### config.mk
export PLATFORM = asap7
export DESIGN_NAME = exc_sequencer
export DESIGN_NICKNAME = d
export VERILOG_FILES = /design/src/rtl/cp0_pkg.sv /design/src/rtl/int_prio_enc.sv /design/src/rtl/exc_sequencer.sv
export SDC_FILE = /design/constraint.sdc
export NUM_CORES = 1
export LEC_CHECK = 0
export BUFFER_PORTS_ARGS = -buffer_cell BUFx3_ASAP7_75t_R
export CORE_MARGIN = 2
export CORE_UTILIZATION = 41
export CORNER = BC
export CTS_CLUSTER_DIAMETER = 20
export DETAILED_ROUTE_END_ITERATION = 10
export PLACE_DENSITY = 0.77
export REMOVE_ABC_BUFFERS = 1
export SYNTH_ARGS = -nofsm -noshare
export SYNTH_HDL_FRONTEND = slang
export SYNTH_SLANG_ARGS = --single-unit
### constraint.sdc
# times in ps, capacitances in fF
create_clock -name clk -period 295 [get_ports clk]
set_clock_uncertainty 15 [all_clocks]
set_input_delay 29.5 -clock clk [delete_from_list [all_inputs] [get_ports clk]]
set_output_delay 29.5 -clock clk [all_outputs]
set_load 5 [all_outputs]
### src/rtl/cp0_pkg.sv
// Shared types and constants for the coprocessor-0 exception sequencer.
package cp0_pkg;

  // Cause codes this sequencer produces or interprets.
  typedef enum logic [4:0] {
    EXC_INT  = 5'd0,
    EXC_ADEL = 5'd4,
    EXC_ADES = 5'd5,
    EXC_SYS  = 5'd8,
    EXC_BP   = 5'd9,
    EXC_RI   = 5'd10,
    EXC_OV   = 5'd12
  } exc_code_t;

  typedef enum logic [1:0] {
    S_IDLE,
    S_FLUSH,
    S_ENTER,
    S_RETURN
  } seq_state_t;

  // Offset of the interrupt vector from the general exception vector.
  localparam logic [31:0] VEC_INT_OFS = 32'h80;

  // EPC points at the branch when the victim sits in its delay slot.
  // Plain 32-bit subtraction, so PC 0 wraps to 32'hFFFFFFFC.
  function automatic logic [31:0] epc_adj(input logic [31:0] pc, input logic bd);
    return bd ? (pc - 32'd4) : pc;
  endfunction

endpackage

### src/rtl/int_prio_enc.sv
// Masked interrupt priority encoder: counter (IP7) wins, then the highest
// external line index. ext[i] maps to IP(i+2).
module int_prio_enc #(
  parameter int N_EXT = 5
) (
  input  logic             counter,
  input  logic [N_EXT-1:0] ext,
  input  logic [N_EXT:0]   im,
  output logic             pending,
  output logic [2:0]       id
);

  logic [N_EXT:0] req;

  // Scan low to high so the highest active line overwrites the index.
  always_comb begin
    req     = {counter, ext} & im;
    pending = |req;
    id      = 3'd0;
    for (int i = 0; i < N_EXT; i++)
      if (req[i]) id = 3'(i + 2);
    if (req[N_EXT]) id = 3'd7;
  end

endmodule

### src/rtl/exc_sequencer.sv
// Exception / interrupt / ERET sequencer in front of cp0's exception port.
// Accepts one event in IDLE, holds a pipeline flush until acknowledged, then
// emits a single-cycle entry or return strobe with a fetch redirect.
// Optional build macro VECTORED_INT_EN: interrupts go to VEC_BASE+0x80 and the
// winning IP index is exported on int_id.
module exc_sequencer
  import cp0_pkg::*;
#(
  parameter int          N_EXT    = 5,
  parameter logic [31:0] VEC_BASE = 32'h00000180
) (
  input  logic             clk,
  input  logic             reset_n,
  input  logic             exc_valid,
  input  logic [4:0]       exc_code,
  input  logic [31:0]      exc_pc,
  input  logic             exc_bd,
  input  logic [31:0]      exc_va,
  input  logic [31:0]      ret_pc,
  input  logic             ret_bd,
  input  logic             ien_wb,
  input  logic             int_counter,
  input  logic [N_EXT-1:0] int_ext,
  input  logic [7:0]       int_mask,
  input  logic             int_enable,
  input  logic             exl,
  input  logic             eret_req,
  input  logic [31:0]      epc_q,
  input  logic             flush_ack,
  output logic             flush_req,
  output logic             e_enter,
  output logic             eret,
  output logic [4:0]       cause,
  output logic             delay_slot,
  output logic [31:0]      epc,
  output logic [31:0]      bad_va,
  output logic             redir_valid,
  output logic [31:0]      redir_pc
`ifdef VECTORED_INT_EN
  ,
  output logic [2:0]       int_id
`endif
);

  seq_state_t  state, state_n;
  logic        enc_pending, int_pend;
  logic [2:0]  win_id;
  logic        acc_exc, acc_int, acc_ret;
  logic        ret_r;
  logic [4:0]  cause_r;
  logic        bd_r;
  logic [31:0] epc_r, bad_va_r;
  logic        unused_im;

  // Software interrupt bits IM[1:0] are not sequenced here.
  assign unused_im = ^int_mask[6-N_EXT:0];

  int_prio_enc #(.N_EXT(N_EXT)) u_prio (
    .counter (int_counter),
    .ext     (int_ext),
    .im      (int_mask[7 -: N_EXT+1]),
    .pending (enc_pending),
    .id      (win_id)
  );

  assign int_pend = ien_wb & int_enable & ~exl & enc_pending;
  assign acc_exc  = exc_valid;
  assign acc_int  = ~exc_valid & int_pend;
  assign acc_ret  = ~exc_valid & ~int_pend & eret_req & exl;

`ifdef VECTORED_INT_EN
  logic       int_r;
  logic [2:0] int_id_r;
  assign int_id = int_id_r;
`else
  logic unused_id;
  assign unused_id = ^win_id;
`endif

  // State register.
  always_ff @(posedge clk) begin
    if (!reset_n) state <= S_IDLE;
    else          state <= state_n;
  end

  // Next state and strobe/redirect decode.
  always_comb begin
    state_n     = state;
    flush_req   = 1'b0;
    e_enter     = 1'b0;
    eret        = 1'b0;
    redir_valid = 1'b0;
    redir_pc    = 32'd0;
    case (state)
      S_IDLE:   if (acc_exc | acc_int | acc_ret) state_n = S_FLUSH;
      S_FLUSH: begin
        flush_req = 1'b1;
        if (flush_ack) state_n = ret_r ? S_RETURN : S_ENTER;
      end
      S_ENTER: begin
        e_enter     = 1'b1;
        redir_valid = 1'b1;
`ifdef VECTORED_INT_EN
        redir_pc    = int_r ? (VEC_BASE + VEC_INT_OFS) : VEC_BASE;
`else
        redir_pc    = VEC_BASE;
`endif
        state_n     = S_IDLE;
      end
      S_RETURN: begin
        eret        = 1'b1;
        redir_valid = 1'b1;
        redir_pc    = epc_q;
        state_n     = S_IDLE;
      end
      default:  state_n = S_IDLE;
    endcase
  end

  // Capture the accepted event; values hold until the next acceptance.
  always_ff @(posedge clk) begin
    if (!reset_n) begin
      ret_r    <= 1'b0;
      cause_r  <= 5'd0;
      bd_r     <= 1'b0;
      epc_r    <= 32'd0;
      bad_va_r <= 32'd0;
`ifdef VECTORED_INT_EN
      int_r    <= 1'b0;
      int_id_r <= 3'd0;
`endif
    end else if (state == S_IDLE) begin
      if (acc_exc) begin
        ret_r    <= 1'b0;
        cause_r  <= exc_code;
        bd_r     <= exc_bd;
        epc_r    <= epc_adj(exc_pc, exc_bd);
        bad_va_r <= (exc_code == EXC_ADEL || exc_code == EXC_ADES) ? exc_va : 32'd0;
`ifdef VECTORED_INT_EN
        int_r    <= 1'b0;
        int_id_r <= 3'd0;
`endif
      end else if (acc_int) begin
        ret_r    <= 1'b0;
        cause_r  <= EXC_INT;
        bd_r     <= ret_bd;
        epc_r    <= epc_adj(ret_pc, ret_bd);
        bad_va_r <= 32'd0;
`ifdef VECTORED_INT_EN
        int_r    <= 1'b1;
        int_id_r <= win_id;
`endif
      end else if (acc_ret) begin
        ret_r    <= 1'b1;
      end
    end
  end

  assign cause      = cause_r;
  assign delay_slot = bd_r;
  assign epc        = epc_r;
  assign bad_va     = bad_va_r;

endmodule

# == After elaboration in Yosys (flattened, before gate mapping) ==
# Cells that the tools add are included.
# op_classes
eq_ne,7
n_reduce_logical,9
muxes,23
add_sub_neg,2
bitwise_logic,13
# op_table
op,n
$mux 32,7
$pmux 32 s2,1
$sub 32x3->32 const B,2
$eq 5x3->1 const B,2
$mux 1,10
$mux 5,2
$and 1x1->1,7
$and 6x6->6,1
$pmux 2 s3,1
$reduce_and 2->1,3
$reduce_or 6->1,1
$eq 2x2->1 const B,2
$mux 2,2
$ne 2x2->1 const B,2
$not 1->1,3
$reduce_bool 3->1,1
$eq 2x1->1 const B,1
$logic_not 2->1,1
$or 1x1->1,2
$reduce_bool 2->1,1
$reduce_or 2->1,1
$logic_or 1x1->1,1
# totals
reg_bits,73
in_bits,157
output_inout_bits,106

# == Longest topological paths before layout ==
# Gate-level depths: netlist (run 1).
# logic_depth
ltp_word,10
ltp_mapped,8
ltp_nobuf,6

# == Hierarchy ==
# A second synthesis (run 1) with hierarchy kept.
# unflattened
hier_cells,536
area_unflattened_um2,65.989
# by_module_without_submodules
mod,instances,area_per_inst_um2,cells_per_inst,seq_area_each_um2
exc_sequencer,1,64.721,526,21.287
int_prio_enc,1,1.268,10,0.000

# == Least setup slack after synthesis (run 1) ==
# Ideal clock, no wire load.
# synth_path
path_type,input -> register
from,in exc_pc[11]
to,reg epc_r[31] (netlist: epc[31])
setup_ps,10.1
required_ps,269.9
cell_stages,7
slack_ps,64.8
arrival_time_ps,205.1
path_cell_list,OR4x1 OR4x1 BUFx3 OR3x1 OA21x2 OR4x1 OA211x2
# synth_between
elab_chain_cells,3
# synth_rtl
element,line_no,rtl
"start, declared",exc_sequencer.sv:16,"input logic [31:0] exc_pc,"
$sub 32x3->32,cp0_pkg.sv:28,return bd ? (pc - 32'd4) : pc;
$mux 32,cp0_pkg.sv:28,
$mux 32,exc_sequencer.sv:133,if (acc_exc) begin
"end signal, assigned",exc_sequencer.sv:137,"epc_r <= epc_adj(exc_pc, exc_bd);"
"end signal, assigned",exc_sequencer.sv:147,"epc_r <= epc_adj(ret_pc, ret_bd);"
"end, declared",exc_sequencer.sv:52,"logic [31:0] epc_r, bad_va_r;"
# Every way passes these cells.
# A chain may end at the register's enable or synchronous reset.

# == Final worst setup path (run 1) ==
# layout_path
from,reg state[0]
to,reg bad_va_r[30] (netlist: bad_va[30])
# layout_between
elab_chain_cells,2
# layout_rtl
element,line_no,rtl
"start, declared",exc_sequencer.sv:45,"seq_state_t state, state_n;"
"start signal, assigned",exc_sequencer.sv:83,else state <= state_n;
$logic_not 2->1,exc_sequencer.sv:132,end else if (state == S_IDLE) begin
$reduce_and 2->1 (no line),--,
"end signal, assigned",exc_sequencer.sv:138,bad_va_r <= (exc_code == EXC_ADEL || exc_code == EXC_ADES) ? exc_va : 32'd0;
"end, declared",exc_sequencer.sv:52,
# Every way passes these cells.

==> results of run 1 <==
-- worst max-delay path: cells and delay by family, from the launching register on --
kind	cells	cell delay [ps]
AND/OR/NAND/NOR	4	136
flip-flops	1	57
AO/OA/AOI/OAI	1	45
buffers and inverters	1	15
-- cells in the mapped netlist, types with 2 or more instances --
cell / count / area [um^2]
BUFx2: 32 / 2.33
OR3x1: 42 / 3.67
AO32x1: 50 / 5.83
XNOR2x2: 14 / 2.25
NOR3x1: 11 / 1.76
DFFHQNx1: 73 / 21.3
AND4x1: 4 / 0.408
OA211x2: 13 / 1.52
AND5x1: 4 / 0.467
XNOR2x1: 2 / 0.350
NOR2x1: 10 / 0.875
AO31x2: 2 / 0.467
XOR2x2: 13 / 2.08
OA31x2: 3 / 0.656
AO222x2: 2 / 0.350
AOI211x1: 2 / 0.350
BUFx3: 3 / 0.262
OA21x2: 15 / 1.53
NAND3x1: 2 / 0.321
BUFx6f: 2 / 0.292
OAI22x1: 6 / 0.875
AND2x2: 40 / 3.50
OAI21x1: 14 / 1.63
INVx1: 90 / 3.94
NAND2x1: 34 / 2.97
AO21x1: 16 / 1.40
OR5x1: 14 / 1.63
OR4x1: 17 / 1.74
AOI21x1: 4 / 0.467
OR2x2: 14 / 1.22
AND3x1: 13 / 1.14
-- metrics by stage --
step / instance area, um^2 / setup TNS (ps) / instances
2_1_floorplan: 65.1 / -3293 / 527
3_3_place_gp: 91.6 / 0 / 891
3_5_place_dp: 91.6 / 0 / 891
4_1_cts: 103 / 0 / 1041
5_1_grt: 104 / 0 / 1047
6_report: 104 / 0 / 1047
-- layout make-up --
cell class / instances / area, um^2
Fill cell: 834 / 58.6
Inverter: 90 / 3.94
Clock inverter: 6 / 0.816
Clock buffer: 10 / 1.15
Timing Repair Buffer: 410 / 33.9
Sequential cell: 73 / 21.3
Tap cell: 94 / 2.74
Multi-Input combinational cell: 364 / 40.0
-- per-layer routing --
metal | vias up | part of all wire (%) | global-route usage [%]
M7 | - | 0 | 0
M6 | 0 | 0 | 0
M5 | 0 | 5.7 | 3.74
M4 | 124 | 15 | 5.08
M3 | 666 | 44 | 19.9
M2 | 3724 | 35 | 22.0
M1 | 2762 | - | -
-- placed cells by master (no fill, tap or decap), drive strengths merged, types with 3 or more instances in the layout --
cell,Yosys,layout
OA21,15,15
XOR2,13,13
OAI22,6,6
DFFHQN,73,73
OR4,17,17
AND4,4,4
BUF,37,420
OR2,14,14
OA31,3,3
AND3,13,13
AND2,40,40
NAND2,34,34
AO32,50,50
NOR2,10,10
AO21,16,16
OR5,14,14
AOI21,4,4
INV,90,95
OA211,13,13
XNOR2,16,16
OAI21,14,14
OR3,43,43
AND5,4,4
NOR3,11,11
-- timing repair --
| item | CTS | global route |
|---|---|---|
| gates resized for setup | 0 | 0 |
| hold buffers | 134 | 6 |
| hold endpoints to repair | 54 | 6 |
-- power by group through the flow --
| stage | logic (mW) | clock network (mW) | registers, mW |
|---|---|---|---|
| final | 0.347 | 0.275 | 0.418 |
| after global routing | 0.360 | 0.288 | 0.419 |
| after CTS | 0.344 | 0.275 | 0.418 |
| after detailed placement | 0.310 | 0 | 0.433 |
| after global placement | 0.307 | 0 | 0.432 |
| after floorplan | 0.168 | 0 | 0.431 |
-- cells by family after synthesis --
kind of cell | share of synthesized area (%)
AOI/OAI and AO/OA | 22.6
xor gates and xnor gates | 6.89
buffers and inverters | 10.0
and+or+nand+nor | 29.2
DFF | 31.3
-- how the worst max path moves through the flow --
stage	from	endpoint	depth (start not counted)
detailed placement	int_mask[3]	bad_va[2]	7
global route	state[0]	bad_va[30]	6
global placement	int_mask[3]	bad_va[30]	7
floorplan	int_mask[3]	bad_va[0]	6
finish	state[0]	bad_va[30]	6
CTS	state[0]	redir_pc[12]	3
-- state kept, by name (all words and copies together) (netlist names) --
name / count
bad_va: 32
cause: 5
delay_slot: 1
epc: 32
ret_r: 1
state: 2
==> metrics.txt, run 1 <==
status=complete, no violations; CTS buffer count=9; VDD IR-drop max=2.95 mV; reg2reg path depth=6; FF+latch count, synth=73; Primary FF master, synth=DFFHQNx1; pin count of the biggest net entering global routing=65; crit path kind=reg -> reg; worst setup margin=14.9 ps; Leak Pwr=69.8 nW; DRC=0; FP Rows=47; P_int=0.695 mW; dpl hpwl=1910 um; Post-Route WL=2540 um; DRT M2 WL=881 um; Worst R2R Setup Slack=15 ps; Crit-path slowest cell=NOR2x1; vias in the first global route=6791; Slew headroom=56.6%; WL/cell=2.43 um; n_diodes=0; library cells used by synthesis=34; Gate Count Post-Synth=564; final hold slack=1.50 ps; postcts setup bufs=0; CP Cell Sequence=AND2x2 -> NAND3x2 -> OR2x2 -> NOR2x1 -> AO32x1 -> BUFx2; CTS Sinks=73; crit share post-route=95.0%; reg-to-reg critical path startpoint=state[0]; Seq pwr share=40.2%; switching power=0.344 mW; area growth from synthesis to layout=52.7%; CP max FO=32; sequential share of the synthesized area=31.3%; Min-Delay Path Class=in -> reg; unrepaired setup endpoints after global routing=no; layout cell share with drive strength beyond 1=57.1%; Mapped Area=68.0 um^2; die area=285 um^2; GR Overflow Total=0; Hold Crit Start=exc_pc[19]; minimum clock period=280 ps; IO Count=263; logic gate share of total power=33.4%; largest stage delay on the critical path=60 ps; CP startpoint kind=flip-flop; Async SR Flop Fraction=0%; Initial Util=41.8%; Power Total=1.04 mW; Final Util=63.9%; drt via density=6.95; WP data required=328 ps; htree depth=3; worst r2r dst=bad_va[30]; pwr/cell area=10000 nW/um^2; Final Max Slew Viols=0; WHS Endpoint=epc[20]; clock network fraction of total power=26.4%; Worst-Margin Slew=139 ps; M3 Routed Length=1130 um; Tot GR Track Use=10.4%; Core ar.=162 um^2; sw frac=33.1%; CP endpoint kind=flip-flop; Mapped Avg Cell Area=0.120 um^2; maxcap violations=0; M4 wire length=390 um; Setup-failing EPs final=0; Antenna Nets Post-Route=0; arrival time worst endpoint=313 ps; pre-CTS setup slack=12.9 ps; via count=7276; die height=16.9 um; CTS Buffer Depth=2; Worst-path clk slew=20 ps; Ys Warns=1; first-pass GRT wire length=3750 um; Iteration-0 DRC Markers=155; # nets final=1105; clock latency at the later pin of the worst-skew pair=48 ps; Hold Crit Depth=4; Peak Freq=3570 MHz; RePlAce Congestion=0.573; Root Driver=BUFx4; CTS tree=built; Hold Fails Final Rpt=0; Die Width=16.9 um; Detailed Routing Iterations Pass 1=4; Port Buffers=260
No activity file was read; power rests on OpenSTA's default activity.
==> inputs of run 2 (changes only) <==
--- a/config.mk
+++ b/config.mk
@@ -7,12 +7,11 @@
 export LEC_CHECK = 0
 export BUFFER_PORTS_ARGS = -buffer_cell BUFx3_ASAP7_75t_R
 export CORE_MARGIN = 2
-export CORE_UTILIZATION = 41
+export CORE_UTILIZATION = 40
 export CORNER = BC
 export CTS_CLUSTER_DIAMETER = 20
 export DETAILED_ROUTE_END_ITERATION = 10
-export PLACE_DENSITY = 0.77
-export REMOVE_ABC_BUFFERS = 1
+export PLACE_DENSITY = 0.71
 export SYNTH_ARGS = -nofsm -noshare
 export SYNTH_HDL_FRONTEND = slang
 export SYNTH_SLANG_ARGS = --single-unit
==> run 2 against run 1 <==
  * Final area about the same
  * Largest cell class unchanged
  * Critical path type is now reg -> out
  * Routed wire length down 1.9%
  * Clock power fell by 8.7%
==> metrics.txt, run 2 (synthesis results as in run 1) <==
status=complete, no violations; htree depth=3; IO Count=263; arrival time worst endpoint=226 ps; final hold slack=2.99 ps; Min-Delay Path Class=in -> reg; post-CTS sizing=0; Fin Setup TNS=0 ps; commonest non-fill, non-tap cell in the layout=BUFx3; Setup-failing EPs final=0; WP data required=251 ps; CP startpoint kind=flip-flop; DRC=0; layout cell share with drive strength beyond 1=57.2%; Tot GR Track Use=10.1%; Core ar.=164 um^2; M4 wire length=327 um; postcts setup bufs=0; drt via density=6.78; CTS tree=built; Worst-Margin Slew=135 ps; Post-Route WL=2500 um; minimum clock period=271 ps; via count=7117; Final Util=63.0%; CTS Sinks=73; die area=290 um^2; n_diodes=0; GR Overflow Total=0; FP Rows=47; Antenna Nets Post-Route=0; maxcap violations=0; unrepaired setup endpoints after global routing=no; Detailed Routing Iterations Pass 1=4; pwr/cell area=9790 nW/um^2; M3 Routed Length=1160 um; Crit-path slowest cell=NOR2x1; CP max FO=31; commonest cells after routing, fill and taps aside=BUFx3 (270), BUFx2 (142), INVx1 (90); die height=17.0 um; pin count of the biggest net entering global routing=55; Post-CTS Hold Fix Bufs=137; RePlAce Congestion=0.573; largest stage delay on the critical path=64 ps; area growth from synthesis to layout=52.6%; Initial Util=41.3%; Peak Freq=3690 MHz; dpl hpwl=1890 um; Port Buffers=260; CP Cell Sequence=NOR2x1 -> AND2x2 -> BUFx3; crit share post-route=91.8%; CP endpoint kind=output pin; vias in the first global route=6846; CTS Buffer Depth=2; Leak Pwr=69.7 nW; # nets final=1107; WL/cell=2.38 um; clock latency at the later pin of the worst-skew pair=49 ps; Root Driver=BUFx4; first-pass GRT wire length=3660 um; Worst-path clk slew=21 ps; Die Width=17.0 um; Hold Fails Final Rpt=0; Final Max Slew Viols=0; CTS buffer count=9; post-synth net total=721; VDD IR-drop max=2.63 mV; crit path kind=reg -> out; DRT M2 WL=811 um; Iteration-0 DRC Markers=209; Slew headroom=58.0%
==> run 2: changes by cell type in the layout (fill, tap and decap cells not counted) <==
| cell | delta |
|---|---|
| CKINVDCx6p67 | -1 |
| BUFx6f | -1 |
| CKINVDCx5p33 | +1 |
| BUFx12 | -1 |
| INVx3 | +1 |
| BUFx2 | +2 |
| BUFx3 | +1 |
==> run 2: layout make-up <==
type	count	area, um^2
fillers	824	60.8
multi-input cells	364	40.0
repair buffers	412	34.0
flip-flops and latches	73	21.3
inverters	90	3.94
well taps	94	2.74
clock buffers	9	0.919
clock inverters	7	0.860
==> run 2: per-stage QoR <==
| stage | setup WS (ps) | cell area [um^2] | cells | power, mW |
|---|---|---|---|---|
| after floorplan | 64.8 | 68.0 | 564 | 0.611 |
| after global placement | 23.5 | 91.6 | 891 | 0.740 |
| after detailed placement | 19.0 | 91.6 | 891 | 0.743 |
| after CTS | 25.0 | 103 | 1044 | 1.01 |
| after global routing | 14.0 | 104 | 1049 | 1.04 |
| final | 24.2 | 104 | 1049 | 1.02 |
==> run 2: final timing paths <==
path	startpoint	slack, ps	end	depth (start not counted)
setup / recovery	state[0]	24	redir_pc[11]	3
hold / removal	ret_pc[23]	3	epc[23]	4
setup reg to reg	state[0]	25	bad_va[6]	6
hold reg to reg	epc[9]	21	epc[9]	1
==> run 2: worst max-delay path, delay by kind of cell (launching register included) <==
| family | cells | cell delay [ps] |
|---|---|---|
| buf+inv | 1 | 18 |
| flops | 1 | 56 |
| simple gates | 2 | 98 |
==> run 2: report_power, final <==
| part | internal [mW] | switching (mW) | total [mW] |
|---|---|---|---|
| clock network | 0.0904 | 0.161 | 0.251 |
| logic | 0.178 | 0.168 | 0.346 |
| registers | 0.405 | 0.0129 | 0.418 |
| total | 0.673 | 0.342 | 1.02 |
==> run 2: routing by layer <==
metal  global-route usage (%)  vias to the layer above  share of wire [%]
M1                          -                     2766                  -
M2                       19.5                     3622                 33
M3                       20.3                      565                 46
M4                       4.59                      156                 13
M5                       4.96                        6                7.8
M6                          0                        2              0.080
M7                          0                        -              0.040
